==> src/rtl/sw_debounce_core_if.sv <==
// -----------------------------------------------------------------------------
// sw_debounce_core_if
// Avalon-MM slave bus bundle for the slide-switch debounce core.
//
// Signals
//   avs_address    [1:0]   word address of register
//   avs_read               read strobe
//   avs_readdata   [31:0]  read data, valid the cycle after avs_read
//   avs_write              write strobe
//   avs_writedata  [31:0]  write data
//
// Modports
//   master  drives address/strobes/write data, samples read data
//   slave   the core side
// -----------------------------------------------------------------------------
interface sw_debounce_core_if;
   logic [1:0]  avs_address;
   logic        avs_read;
   logic [31:0] avs_readdata;
   logic        avs_write;
   logic [31:0] avs_writedata;

   modport master (
      output avs_address,
      output avs_read,
      output avs_write,
      output avs_writedata,
      input  avs_readdata
   );

   modport slave (
      input  avs_address,
      input  avs_read,
      input  avs_write,
      input  avs_writedata,
      output avs_readdata
   );
endinterface

==> src/rtl/sw_debounce_core.sv <==
// -----------------------------------------------------------------------------
// sw_debounce_core
// Avalon-MM slave that reads the board slide switches. Each raw switch input
// is passed through a 2-flop synchroniser and a per-bit debounce counter; the
// accepted (stable) value is readable, every stable change latches a sticky
// W1C edge bit, and unmasked edge bits drive a registered level interrupt.
//
// Parameters
//   N_SW             number of switch inputs (1..32)
//   DEBOUNCE_CYCLES  consecutive cycles an input must differ from the stable
//                    value before it is accepted (>= 2)
//   CNT_W            debounce counter width, 2**CNT_W > DEBOUNCE_CYCLES
//
// Ports
//   clk        system clock, single domain
//   reset_n    asynchronous active-low reset
//   avs        Avalon-MM slave bus (sw_debounce_core_if.slave)
//   sw_in      raw asynchronous switch inputs
//   irq        level interrupt, active high
//
// Register map (32-bit words, unused bits read 0)
//   0  DATA   RO   stable switch value
//   1  EDGE   W1C  sticky edge bits
//   2  MASK   RW   irq enable per bit
//   3  EVCNT  RO, write clears; accepted rising-edge count (optional)
//
// Optional feature macro: SW_DEBOUNCE_CORE_EVCNT_EN
//   defined   : 32-bit saturating count of accepted rising edges at address 3
//   undefined : no counter logic, address 3 reads 0 and writes are ignored
// -----------------------------------------------------------------------------
module sw_debounce_core #(
   parameter int N_SW            = 4,
   parameter int DEBOUNCE_CYCLES = 50000,
   parameter int CNT_W           = 16
) (
   input  logic                clk,
   input  logic                reset_n,
   sw_debounce_core_if.slave   avs,
   input  logic [N_SW-1:0]     sw_in,
   output logic                irq
);

   localparam logic [1:0] ADDR_DATA  = 2'd0;
   localparam logic [1:0] ADDR_EDGE  = 2'd1;
   localparam logic [1:0] ADDR_MASK  = 2'd2;
   localparam logic [1:0] ADDR_EVCNT = 2'd3;

   // terminal count: the DEBOUNCE_CYCLES-th consecutive differing cycle
   localparam logic [CNT_W-1:0] TERM_CNT = CNT_W'(DEBOUNCE_CYCLES - 1);

   logic [N_SW-1:0]  sync_1;
   logic [N_SW-1:0]  sync_2;
   logic [N_SW-1:0]  stable;
   logic [N_SW-1:0]  stable_d;
   logic [N_SW-1:0]  edge_bits;
   logic [N_SW-1:0]  mask;
   logic [CNT_W-1:0] cnt [N_SW];

   logic [N_SW-1:0]  new_edge;
   logic [N_SW-1:0]  edge_clr;
   logic [31:0]      rd_mux;
   logic             wr_edge;
   logic             wr_mask;

   // upper write-data bits are don't-care for narrow switch counts
   logic unused_wdata;
   assign unused_wdata = ^avs.avs_writedata;

   // ---------------------------------------------------------------------
   // Synchroniser: two flops per bit, raw input is asynchronous
   // ---------------------------------------------------------------------
   always_ff @(posedge clk or negedge reset_n) begin
      if (!reset_n) begin
         sync_1 <= '0;
         sync_2 <= '0;
      end else begin
         sync_1 <= sw_in;
         sync_2 <= sync_1;
      end
   end

   // ---------------------------------------------------------------------
   // Debounce: counter runs only while the synchronised input disagrees
   // with the stable value; any return to agreement discards the count.
   // ---------------------------------------------------------------------
   always_ff @(posedge clk or negedge reset_n) begin
      if (!reset_n) begin
         stable <= '0;
         for (int i = 0; i < N_SW; i++) begin
            cnt[i] <= '0;
         end
      end else begin
         for (int i = 0; i < N_SW; i++) begin
            if (sync_2[i] == stable[i]) begin
               cnt[i] <= '0;
            end else if (cnt[i] == TERM_CNT) begin
               stable[i] <= sync_2[i];
               cnt[i]    <= '0;
            end else begin
               cnt[i] <= cnt[i] + 1'b1;
            end
         end
      end
   end

   // ---------------------------------------------------------------------
   // Edge detect on the stable value (either direction), one cycle after
   // stable updates.
   // ---------------------------------------------------------------------
   assign new_edge = stable ^ stable_d;

   assign wr_edge  = avs.avs_write && (avs.avs_address == ADDR_EDGE);
   assign wr_mask  = avs.avs_write && (avs.avs_address == ADDR_MASK);
   assign edge_clr = wr_edge ? avs.avs_writedata[N_SW-1:0] : '0;

   always_ff @(posedge clk or negedge reset_n) begin
      if (!reset_n) begin
         stable_d  <= '0;
         edge_bits <= '0;
         mask      <= '0;
      end else begin
         stable_d  <= stable;
         // a new edge in the same cycle as its W1C keeps the bit set
         edge_bits <= (edge_bits & ~edge_clr) | new_edge;
         if (wr_mask) begin
            mask <= avs.avs_writedata[N_SW-1:0];
         end
      end
   end

   // ---------------------------------------------------------------------
   // Optional accepted-rising-edge counter
   // ---------------------------------------------------------------------
`ifdef SW_DEBOUNCE_CORE_EVCNT_EN
   logic [N_SW-1:0] rise;
   logic [5:0]      rise_cnt;
   logic [32:0]     ev_sum;
   logic [31:0]     evcnt;
   logic            wr_evcnt;

   assign rise     = stable & ~stable_d;
   assign wr_evcnt = avs.avs_write && (avs.avs_address == ADDR_EVCNT);

   always_comb begin
      rise_cnt = '0;
      for (int i = 0; i < N_SW; i++) begin
         rise_cnt = rise_cnt + 6'(rise[i]);
      end
   end

   // one extra bit so overflow can be detected and clamped
   assign ev_sum = {1'b0, evcnt} + 33'(rise_cnt);

   always_ff @(posedge clk or negedge reset_n) begin
      if (!reset_n) begin
         evcnt <= '0;
      end else if (wr_evcnt) begin
         evcnt <= '0;
      end else if (ev_sum[32]) begin
         evcnt <= '1;
      end else begin
         evcnt <= ev_sum[31:0];
      end
   end
`endif

   // ---------------------------------------------------------------------
   // Read path: mux of pre-write register values, registered, zero when
   // the previous cycle carried no read.
   // ---------------------------------------------------------------------
   always_comb begin
      rd_mux = '0;
      case (avs.avs_address)
         ADDR_DATA:  rd_mux[N_SW-1:0] = stable;
         ADDR_EDGE:  rd_mux[N_SW-1:0] = edge_bits;
         ADDR_MASK:  rd_mux[N_SW-1:0] = mask;
`ifdef SW_DEBOUNCE_CORE_EVCNT_EN
         ADDR_EVCNT: rd_mux           = evcnt;
`else
         ADDR_EVCNT: rd_mux           = '0;
`endif
         default:    rd_mux           = '0;
      endcase
   end

   always_ff @(posedge clk or negedge reset_n) begin
      if (!reset_n) begin
         avs.avs_readdata <= '0;
      end else if (avs.avs_read) begin
         avs.avs_readdata <= rd_mux;
      end else begin
         avs.avs_readdata <= '0;
      end
   end

   // ---------------------------------------------------------------------
   // Interrupt: registered OR of unmasked sticky edges
   // ---------------------------------------------------------------------
   always_ff @(posedge clk or negedge reset_n) begin
      if (!reset_n) begin
         irq <= 1'b0;
      end else begin
         irq <= |(edge_bits & mask);
      end
   end

endmodule

==> src/flat_wrapper.sv <==
// flat-port wrapper written by rule: the top's interface ports become plain ports
module sw_debounce_core_flat 
#(
   parameter int N_SW            = 4,
   parameter int DEBOUNCE_CYCLES = 50000,
   parameter int CNT_W           = 16
)
  (clk, reset_n, sw_in, irq, avs_avs_address, avs_avs_read, avs_avs_write, avs_avs_writedata, avs_avs_readdata);
  sw_debounce_core_if avs_i ();
  input  logic clk;
  input  logic reset_n;
  input  logic [N_SW-1:0] sw_in;
  output logic irq;
  input wire logic [$bits(avs_i.avs_address)-1:0] avs_avs_address;
  input wire logic [$bits(avs_i.avs_read)-1:0] avs_avs_read;
  input wire logic [$bits(avs_i.avs_write)-1:0] avs_avs_write;
  input wire logic [$bits(avs_i.avs_writedata)-1:0] avs_avs_writedata;
  output wire logic [$bits(avs_i.avs_readdata)-1:0] avs_avs_readdata;
  assign avs_i.avs_address = avs_avs_address;
  assign avs_i.avs_read = avs_avs_read;
  assign avs_i.avs_write = avs_avs_write;
  assign avs_i.avs_writedata = avs_avs_writedata;
  assign avs_avs_readdata = avs_i.avs_readdata;
  sw_debounce_core #(.N_SW(N_SW), .DEBOUNCE_CYCLES(DEBOUNCE_CYCLES), .CNT_W(CNT_W)) u_core (.clk(clk), .reset_n(reset_n), .avs(avs_i), .sw_in(sw_in), .irq(irq));
endmodule
==> config.mk <==
export PLATFORM = asap7
export DESIGN_NAME = sw_debounce_core_flat
export DESIGN_NICKNAME = d
export VERILOG_FILES = /design/src/rtl/sw_debounce_core_if.sv /design/src/rtl/sw_debounce_core.sv /design/src/flat_wrapper.sv
export SDC_FILE = /design/constraint.sdc
export NUM_CORES = 1
export LEC_CHECK = 0
export BUFFER_PORTS_ARGS = -buffer_cell BUFx2_ASAP7_75t_R
export CORE_MARGIN = 1.2
export CORE_UTILIZATION = 58
export CORNER = BC
export CTS_CLUSTER_SIZE = 30
export DETAILED_ROUTE_END_ITERATION = 6
export PLACE_DENSITY = 0.79
export SLEW_MARGIN = 20
export SYNTH_ARGS = -nofsm -noshare
export SYNTH_HDL_FRONTEND = slang
export SYNTH_SLANG_ARGS = --single-unit
==> constraint.sdc <==
# times in ps, capacitances in fF
create_clock -name clk -period 240 [get_ports clk]
set_clock_uncertainty 20 [all_clocks]
set_input_delay 24 -clock clk [delete_from_list [all_inputs] [get_ports clk]]
set_output_delay 24 -clock clk [all_outputs]
set_load 2 [all_outputs]
After elaboration in Yosys (flattened, before gate mapping)
Index checks and enable logic that the tools add are counted.
W data, S select, Z words.
{"block": "word_totals", "register_bits": 121, "out_inout_bits": 33, "wordCells": 58}
{"block": "op_classes", "add_sub_neg": 4, "n_eq_ne": 11, "mux": 11, "bitwise": 9, "n_reduce_logical": 8}
{"operator": "$mux W16", "n": 8}
{"operator": "$add A16 B1 Y16 const B", "n": 4}
{"operator": "$eq A16 B16 Y1 const B", "n": 4}
{"operator": "$pmux W4 S4", "n": 1}
{"operator": "$and A4 B4 Y4", "n": 2}
{"operator": "$mux W4", "n": 2}
{"operator": "$reduce_and A2 Y1", "n": 4}
{"operator": "$eq A1 B1 Y1", "n": 4}
{"operator": "$eq A2 B2 Y1 const B", "n": 2}
{"operator": "$not A1 Y1", "n": 4}
{"operator": "$not A4 Y4", "n": 1}
{"operator": "$or A4 B4 Y4", "n": 1}
{"operator": "$reduce_or A4 Y1", "n": 1}
{"operator": "$xor A4 B4 Y4", "n": 1}
{"operator": "$eq A2 B1 Y1 const B", "n": 1}
{"operator": "$logic_and A1 B1 Y1", "n": 2}
{"operator": "$logic_not A2 Y1", "n": 1}

Longest topological paths before layout
Gate-level depths: netlist (run 1).
{"block": "depth", "word_depth": 6, "depth_mapped": 6}

Worst setup path before layout (run 1)
Ideal clock, no wire load.
{"block": "synth_timing", "path_kind": "register to register", "startpoint": "register u_core.cnt[32] in the netlist's numbering", "endpoint": "register u_core.cnt[46] in the netlist's numbering", "setup_ps": 14.6, "arrival_time_ps": 192.2, "path_slack_ps": 13.2, "stages_incl_launch_ff": 6, "n_path_buf": 1, "path_cell_list": "DFFASRHQNx1 > OR5x1 > BUFx2 > OR5x1 > XOR2x2 > AND2x2"}
{"block": "synth_via", "elab_chain_cells": 3, "word_cells_on_any_way": 4, "classes_between": "add/sub (1); eq/ne (1); mux (2)"}
{"item": "start: declaration", "line": "sw_debounce_core.sv:57", "text": "logic [CNT_W-1:0] cnt [N_SW];"}
{"item": "start signal: indexed assignment", "line": "sw_debounce_core.sv:100", "text": "cnt[i] <= cnt[i] + 1'b1;"}
{"item": "$add A16 B1 Y16 or $eq A16 B16 Y1 (tied branches)", "line": "sw_debounce_core.sv:100, sw_debounce_core.sv:96"}
{"item": "$mux W16 (*)", "line": "sw_debounce_core.sv:96", "text": "end else if (cnt[i] == TERM_CNT) begin"}
{"item": "$mux W16 (*)", "line": "sw_debounce_core.sv:94", "text": "if (sync_2[i] == stable[i]) begin"}
Every way passes the cells marked *; elsewhere a longest branch is shown, timed or not.
A chain may end at the register's enable or synchronous reset.

Worst setup path in the final report (run 1)
{"block": "layout_timing", "startpoint": "register u_core.cnt[34] in the netlist's numbering", "endpoint": "register u_core.cnt[46] in the netlist's numbering"}
The elaborated chain is that of the path after synthesis.

==> qor.yml, run 1 <==
cts_buffers: 9
holdPathEnd: "u_core.mask[0]"
fin_tns_setup_ps: 0
routed_wl_um: 1064
layout-drive-gt1-share_pct: 28.36
setup_viol: 0
seq_area_frac_synth_pct: 52.75
clockBufferDepth: 2
power.share.clock_pct: 42.8
ir_drop_mv: 5.236
place_ws_ps: 23.96
hold_violations: 0
place.gp.congestion: 0.5478
die-width_um: 13.13
row_count: 39
ant_nets: 0
dp_hpwl_um: 757.6
crit_path_top_delay_cell: "DFFASRHQNx1"
m4_length_um: 76
ys.warnings.count: 1
min_path_cells: 6
fin_area_um2: 79.14
antennaDiodeCount: 0
place_area_um2: 73.51
slowest_delay_ps: 53
r2r_end: "u_core.cnt[46]"
overflow: 0
netlist_instances: 431
drc: 0
dieArea_um2: 172.5
arrival_ps: 235
swShare_pct: 30.97
power_density_mw_per_mm2: 11220
grt_max_degree: 33
synth.avg_cell_area_um2: 0.1551
clock-sinks: 93
ys_top_cells_by_area: "DFFASRHQNx1, AND3x1, NAND2x1"
clock_latency_ps: 48
route.m3.wl_um: 545
p_sw_w: 0.0002749
wl_per_cell_um: 1.562
p_comb_share_pct: 14.0
via_count: 4369
intPower_w: 0.0006128
synthFlopType: "DFFASRHQNx1"
min_path_type: "input pin to register"
yosysUniqueCellTypes: 29
yosys.area.top_type_share_pct: 52.75
maxSlewViolCount: 0
r2r_slack_ps: 20
crit_required_ps: 255
cp_common_cell: "OR5x1"
p_seq_share_pct: 43.2
clk_pin_slew_worst_paths_ps: 20
grt_first_pass_wirelength_um: 1823
timing.final.ws_setup_ps: 20.06
min_period_ps: 219.9
die_y_um: 13.13
drt-initial-drc-count: 130
wl_m2_um: 406
hp-start: "avs_avs_writedata[0]"
htreeDepth: 3
ff2ff_path_depth: 4
path_cells: "OR5x1 > OR5x1 > XOR2x2 > AND2x2"
io_buffer_count: 18
yosys.area.top_type: "DFFASRHQNx1"
worst-setup-path-type: "register to register"
fmax_mhz: 4547
grt_pass1_vias: 4113
ys_ff_latch: 93
start_util_pct: 59.36
nNetsFinal: 640
syn_area_um2: 66.84
routed.top_layer: "M5"
pin_count: 75
fin_util_pct: 70.29
endpoint_kind: "register"
start_kind: "register"
dr.pass1.iters: 4
leakage_nw: 34.35
max_cap_violations: 0
r2r-start: "u_core.cnt[34]"
cts_tree: "built"
fin_crit_sh_pct: 91.64
rsz0062_at_grt: "false"
max-slew-margin-rel_pct: 68.59
vias_per_cell: 6.416
grt_usage_pct: 7.771
post-cts-setup-buffers: 0
status: "completed"
syn2layout_area_growth_pct: 18.41
fill_cells: 608
async_flop_share_pct: 100.0
tightest_slew_ps: 100.5
crit_fanout: 4
cts_root_buf: "BUFx4"
coreArea_um2: 112.6
[area by class of cell]
type / instances / area (µm²) / area share, %
clock buffer: 14 / 1.764 / 2.229
clock inverter: 2 / 0.1458 / 0.1842
inverter: 30 / 1.312 / 1.658
multi-input combinational: 262 / 26.90 / 33.99
sequential: 93 / 35.25 / 44.55
tap: 78 / 2.274 / 2.874
tie: 121 / 5.293 / 6.688
timing repair buffer: 81 / 6.197 / 7.830
[kinds of logic (layout without fill, tap and decap cells)]
kind of cell	Yosys count	in the layout	synth area share [%]
simple gates	178	178	24.65
xor+xnor	20	20	4.799
compound gates	64	64	10.80
buf+inv	74	127	6.872
flops	93	93	52.75
other cells	2	121	0.1309
[registers in the layout (all words and copies together), names as in the netlist]
| name | cells |
|---|---|
| u_core.stable | 4 |
| u_core.sync_1 | 4 |
| u_core.mask | 4 |
| u_core.edge_bits | 4 |
| u_core.avs.avs_readdata | 4 |
| u_core.sync_2 | 4 |
| u_core.irq | 1 |
| u_core.stable_d | 4 |
| u_core.cnt | 64 |
[power groups by stage]
stage / clock [W] / combinational, W / sequential, W
3_3_place_gp: 0 / 0.000101 / 0.000394
5_1_grt: 0.000401 / 0.000132 / 0.000384
6_report: 0.000380 / 0.000124 / 0.000383
4_1_cts: 0.000384 / 0.000123 / 0.000384
3_5_place_dp: 0 / 0.000102 / 0.000395
2_1_floorplan: 0 / 0.0000824 / 0.000395
[layout by cell type (no fill, tap or decap), types with 9 or more instances in the layout]
cell	instances
DFFASRHQNx1	93
TIEHIx1	93
BUFx2	71
AND3x1	42
NAND2x1	40
INVx1	30
TIELOx1	28
OAI21x1	24
OR3x1	23
AND2x2	20
OR4x1	20
OA21x2	12
OR5x1	12
XOR2x2	12
AO21x1	10
BUFx3	10
BUFx4	9
[through the flow]
step	hold slack [ps]	std cells	power [W]
2_1_floorplan	-12.90	550	0.0004777
3_5_place_dp	5.118	614	0.0004970
3_3_place_gp	5.059	614	0.0004952
5_1_grt	0.6496	681	0.0009172
6_report	2.482	681	0.0008877
4_1_cts	0.1604	680	0.0008904
[worst max-delay path: cells and delay by family, from the launching register on]
kind | cells | cell delay (ps)
simple gates | 3 | 104
flops | 1 | 53
xor+xnor | 1 | 29
[Yosys cell counts (6+ instances only)]
| master | number |
|---|---|
| OR4x1 | 20 |
| XNOR2x2 | 8 |
| OR3x1 | 23 |
| BUFx2 | 43 |
| OA21x2 | 12 |
| AND3x1 | 42 |
| INVx1 | 30 |
| OA211x2 | 7 |
| DFFASRHQNx1 | 93 |
| AO21x1 | 10 |
| XOR2x2 | 12 |
| NAND2x1 | 40 |
| AOI21x1 | 6 |
| OR5x1 | 12 |
| AND2x2 | 20 |
| OR2x2 | 8 |
| OAI21x1 | 24 |
| NOR2x1 | 7 |
[worst max path at each step]
| stage | start | end | slack, ps | cells after the start |
|---|---|---|---|---|
| floorplan | u_core.cnt[32] | u_core.cnt[46] | 13 | 5 |
| global placement | u_core.cnt[34] | u_core.cnt[45] | 26 | 5 |
| global route | u_core.cnt[1] | u_core.cnt[13] | 14 | 5 |
| detailed placement | u_core.cnt[34] | u_core.cnt[45] | 24 | 5 |
| CTS | u_core.cnt[34] | u_core.cnt[45] | 21 | 5 |
| finish | u_core.cnt[34] | u_core.cnt[46] | 20 | 4 |
[timing repair]
action	CTS	global route
resized for setup	0	0
hold buffers	50	1
endpoints found under the hold margin	46	1
[layer usage]
| layer | global-route usage [%] | vias up |
|---|---|---|
| M1 | - | 1656 |
| M2 | 17.41 | 2459 |
| M3 | 16.04 | 218 |
| M4 | 1.486 | 36 |
| M5 | 3.058 | 0 |
| M6 | 0 | 0 |
| M7 | 0 | - |
Power figures use the tool's default switching activity.
==> inputs of run 2 (changes only) <==
--- a/config.mk
+++ b/config.mk
@@ -7,11 +7,12 @@
 export LEC_CHECK = 0
 export BUFFER_PORTS_ARGS = -buffer_cell BUFx2_ASAP7_75t_R
 export CORE_MARGIN = 1.2
-export CORE_UTILIZATION = 58
+export CORE_UTILIZATION = 59
 export CORNER = BC
+export CTS_BUF_LIST = BUFx4_ASAP7_75t_R
 export CTS_CLUSTER_SIZE = 30
 export DETAILED_ROUTE_END_ITERATION = 6
-export PLACE_DENSITY = 0.79
+export PLACE_DENSITY = 0.8
 export SLEW_MARGIN = 20
 export SYNTH_ARGS = -nofsm -noshare
 export SYNTH_HDL_FRONTEND = slang
==> constraint.sdc (replaced) <==
# times in ps, capacitances in fF
create_clock -name clk -period 240 [get_ports clk]
set_clock_uncertainty 20 [all_clocks]
set_input_delay 12 -clock clk [delete_from_list [all_inputs] [get_ports clk]]
set_output_delay 12 -clock clk [all_outputs]
set_load 2 [all_outputs]
==> qor.yml, run 2 (same netlist as run 1, synthesis figures left out) <==
routed_wl_um: 1096
wl_per_cell_um: 1.575
tightest_slew_ps: 119.1
rsz0062_at_grt: "false"
crit_fanout: 6
crit_family: "simple AND/OR/NAND/NOR gates"
maxSlewViolCount: 0
grt_usage_pct: 8.292
m4_length_um: 110
final_cell_mix: "DFFASRHQNx1, TIEHIx1, BUFx2"
start_util_pct: 61.55
hold_violations: 0
overflow: 0
place.gp.congestion: 0.5636
fill_cells: 554
row_count: 38
grt_pass1_vias: 4195
syn2layout_area_growth_pct: 19.41
leakage_nw: 34.49
crit_required_ps: 257
vias_per_cell: 6.283
crit_path_top_delay_cell: "DFFASRHQNx1"
slowest_delay_ps: 55
place_ws_ps: 23.22
dieArea_um2: 170.1
max-slew-margin-rel_pct: 62.78
path_cells: "OR5x1 > BUFx3 > OR4x1 > OAI21x1 > AND3x1"
grt_first_pass_wirelength_um: 1855
min_path_type: "input pin to asynchronous set/reset pin"
coreArea_um2: 108.6
dr.pass1.iters: 3
setup_viol: 0
cts_tree: "built"
io_buffer_count: 18
clock-sinks: 93
layout-drive-gt1-share_pct: 30.32
start_kind: "register"
grt_max_degree: 34
fin_tns_setup_ps: 0
worst-setup-path-type: "register to register"
clk_pin_slew_worst_paths_ps: 22
die_y_um: 13.04
ant_nets: 0
route.m3.wl_um: 566
arrival_ps: 238
dp_hpwl_um: 780.6
max_cap_violations: 0
ff2ff_path_depth: 5
cts_buffers: 9
htreeDepth: 3
wl_m2_um: 387
clock_latency_ps: 48
status: "completed"
largest_reg_flops: 64
power_density_mw_per_mm2: 10300
timing.final.ws_setup_ps: 18.80
fmax_mhz: 4521
drc: 0
pin_count: 75
die-width_um: 13.04
min_period_ps: 221.2
fin_crit_sh_pct: 92.17
clockBufferDepth: 2
crit_buf_inv: 1
cts_root_buf: "BUFx4"
drt-initial-drc-count: 112
via_count: 4373
cts.repair.resized: 0
ir_drop_mv: 4.645
regMostFlops: "u_core.cnt"
nNetsFinal: 657
endpoint_kind: "register"
antennaDiodeCount: 0
cp_num_cells: 5
run 2: changes by cell type in the layout (fill, tap and decap cells not counted):
cell | before | now
BUFx2 | 71 | 88
INVx2 | 0 | 4
BUFx12 | 3 | 0
BUFx3 | 10 | 8
INVx5 | 0 | 2
INVx3 | 2 | 1
run 2: worst paths after layout:
path	start	endpoint	slack (ps)
max	u_core.cnt[34]	u_core.cnt[45]	19
min	reset_n	u_core.cnt[26]	1
max reg2reg	u_core.cnt[34]	u_core.cnt[45]	19
min reg2reg	u_core.sync_1[1]	u_core.sync_2[1]	8
max in group asynchronous	reset_n	u_core.cnt[51]	163
min in group clk	avs_avs_read	u_core.avs.avs_readdata[3]	7
run 2: per-stage QoR:
stage | area, µm² | instances | util (%) | hold WS, ps | power (W)
final | 79.81 | 696 | 73.50 | 0.9754 | 0.0008218
after global routing | 79.81 | 696 | 73.50 | 4.820 | 0.0008522
after CTS | 79.81 | 696 | 73.50 | 4.314 | 0.0008246
after detailed placement | 73.28 | 610 | 67.48 | -6.874 | 0.0004966
after global placement | 73.28 | 610 | 67.48 | -6.933 | 0.0004946
after floorplan | 72.04 | 550 | - | -24.90 | 0.0004777
run 2: worst register-to-register path: cells and delay by family (launching register included):
kind,cells,stage delay [ps]
DFF,1,55
and+or+nand+nor,3,101
buffers and inverters,1,22
AOI/OAI and AO/OA,1,12
run 2: timing repair:
action,4_1_cts,5_1_grt
setup buffers,0,0
hold buffers,70,0
hold endpoints to repair,48,0
run 2: report_power, final:
group	leakage (nW)	switching [W]	internal, W
clock	1.03	0.000201	0.000104
combinational	23.9	0.0000706	0.0000615
sequential	9.59	0.0000157	0.000368
run 2: layout make-up:
class / instances / area, µm² / area share [%]
Multi-Input combinational cell: 262 / 26.90 / 33.70
Tie cell: 121 / 5.293 / 6.631
Timing Repair Buffer: 98 / 7.407 / 9.280
Inverter: 30 / 1.312 / 1.644
Clock buffer: 9 / 0.9185 / 1.151
Tap cell: 76 / 2.216 / 2.777
Sequential cell: 93 / 35.25 / 44.17
Clock inverter: 7 / 0.5103 / 0.6394
run 2: metal layers:
metal / vias to the layer above / GRT usage (%) / share of wire (%)
M7: - / 0 / 0
M1: 1690 / - / -
M4: 28 / 1.802 / 10
M5: 0 / 2.613 / 2.7
M6: 0 / 0 / 0
M3: 236 / 17.25 / 52
M2: 2419 / 18.94 / 35
==> inputs of run 3 (changes only) <==
--- a/config.mk
+++ b/config.mk
@@ -13,6 +13,7 @@
 export CTS_CLUSTER_SIZE = 30
 export DETAILED_ROUTE_END_ITERATION = 6
 export PLACE_DENSITY = 0.8
+export RECOVER_POWER = 25
 export SLEW_MARGIN = 20
 export SYNTH_ARGS = -nofsm -noshare
 export SYNTH_HDL_FRONTEND = slang
==> constraint.sdc (replaced) <==
# times in ps, capacitances in fF
create_clock -name clk -period 230 [get_ports clk]
set_clock_uncertainty 20 [all_clocks]
set_input_delay 11.5 -clock clk [delete_from_list [all_inputs] [get_ports clk]]
set_output_delay 11.5 -clock clk [all_outputs]
set_load 2 [all_outputs]
==> qor.yml, run 3 (same netlist as run 1, synthesis figures left out) <==
p_comb_share_pct: 16.8
die_y_um: 13.04
crit_path_start: "u_core.cnt[35]"
clockBufferDepth: 2
fmax_mhz: 4550
r2r_end: "u_core.cnt[46]"
tightest_slew_ps: 103.6
fin_area_um2: 80.47
row_count: 38
clk_pin_slew_worst_paths_ps: 21
cts.repair.resized: 0
grt_max_degree: 33
min_period_ps: 219.8
p_sw_w: 0.0002905
p_seq_share_pct: 47.2
post-cts-setup-buffers: 0
fin_tns_setup_ps: 0
leakage_nw: 35.70
htreeDepth: 3
vias_per_cell: 6.356
place_ws_ps: 15.08
max-slew-margin-rel_pct: 67.63
place_area_um2: 74.24
setup_viol: 0
power_density_mw_per_mm2: 10500
intPower_w: 0.0005546
maxSlewViolCount: 0
r2r_slack_ps: 10
clock_latency_ps: 48
timing.final.ws_setup_ps: 10.23
crit_fanout: 6
ir_drop_mv: 5.766
pin_count: 75
drt-initial-drc-count: 129
clock-sinks: 93
grt_pass1_vias: 4302
ff2ff_path_depth: 4
overflow: 0
swShare_pct: 34.37
dp_hpwl_um: 788.5
grt_busiest_layer: "M2"
rsz0062_at_grt: "false"
status: "completed"
min_path_type: "input pin to asynchronous set/reset pin"
grt_util_m2_pct: 18.20
grt_first_pass_wirelength_um: 1893
wl_per_cell_um: 1.571
final_cell_mix: "DFFASRHQNx1, TIEHIx1, BUFx2"
start_util_pct: 61.55
cp-endpoint: "u_core.cnt[46]"
arrival_ps: 235
syn2layout_area_growth_pct: 20.40
antennaDiodeCount: 0
nNetsFinal: 667
largest_reg_flops: 64
cts_root_buf: "BUFx4"
place.gp.congestion: 0.5572
routed_wl_um: 1109
cts-hold-fix-buffers: 69
cts_buffers: 9
coreArea_um2: 108.6
start_kind: "register"
r2r-start: "u_core.cnt[35]"
m4_usage_pct: 1.802
via_count: 4487
dr.pass1.iters: 4
layout-drive-gt1-share_pct: 31.43
io_buffer_count: 18
drc: 0
crit_required_ps: 245
grt_use_m3_pct: 18.01
cts_tree: "built"
hold_violations: 0
power.share.clock_pct: 36.1
regMostFlops: "u_core.cnt"
ant_nets: 0
max_cap_violations: 0
die-width_um: 13.04
fin_crit_sh_pct: 95.55
dieArea_um2: 170.1
grt_usage_pct: 8.353
endpoint_kind: "register"
worst-setup-path-type: "register to register"
finalPower_w: 0.0008451
==> run 3: worst min-delay path by stage <==
| stage | startpoint | end |
|---|---|---|
| after floorplan | reset_n | u_core.avs.avs_readdata[0] |
| after global placement | sw_in[0] | u_core.sync_1[0] |
| after detailed placement | sw_in[2] | u_core.sync_1[2] |
| after CTS | avs_avs_writedata[0] | u_core.mask[0] |
| after global routing | avs_avs_writedata[0] | u_core.mask[0] |
| final | reset_n | u_core.cnt[30] |
==> run 3: metal layers <==
layer	up-vias	wire length, µm
M7	-	0
M4	31	112
M5	0	32
M6	0	0
M3	254	583
M1	1710	-
M2	2492	380
==> run 3: final cells by class <==
type                            instances  area, µm²
Sequential cell                        93      35.25
Multi-Input combinational cell        262      26.90
Fill cell                             543      28.12
Clock inverter                          7     0.4228
Clock buffer                            9     0.9185
Inverter                               30      1.312
Tie cell                              121      5.293
Tap cell                               76      2.216
Timing Repair Buffer                  108      8.150
==> run 3: stage by stage <==
| step | utilization, % | std cells | hold WS, ps |
|---|---|---|---|
| after floorplan | - | 550 | -25.40 |
| after global routing | 74.10 | 706 | 0.8638 |
| final | 74.10 | 706 | 1.398 |
| after CTS | 74.23 | 706 | 0.2983 |
| after detailed placement | 68.37 | 621 | -7.366 |
| after global placement | 68.37 | 621 | -7.426 |
==> run 3: critical path, stage by stage (launching register included) <==
cell and delay (ps):
DFFASRHQNx1 49, OR5x1 46, OR5x1 47, XOR2x2 29, AND2x2 14
==> run 3: power by group through the flow <==
stage	logic (W)	clock network [W]	registers, W
final	0.000142	0.000305	0.000398
after global placement	0.000110	0	0.000409
after detailed placement	0.000111	0	0.000410
after CTS	0.000141	0.000308	0.000398
after global routing	0.000150	0.000325	0.000399
after floorplan	0.0000859	0	0.000412
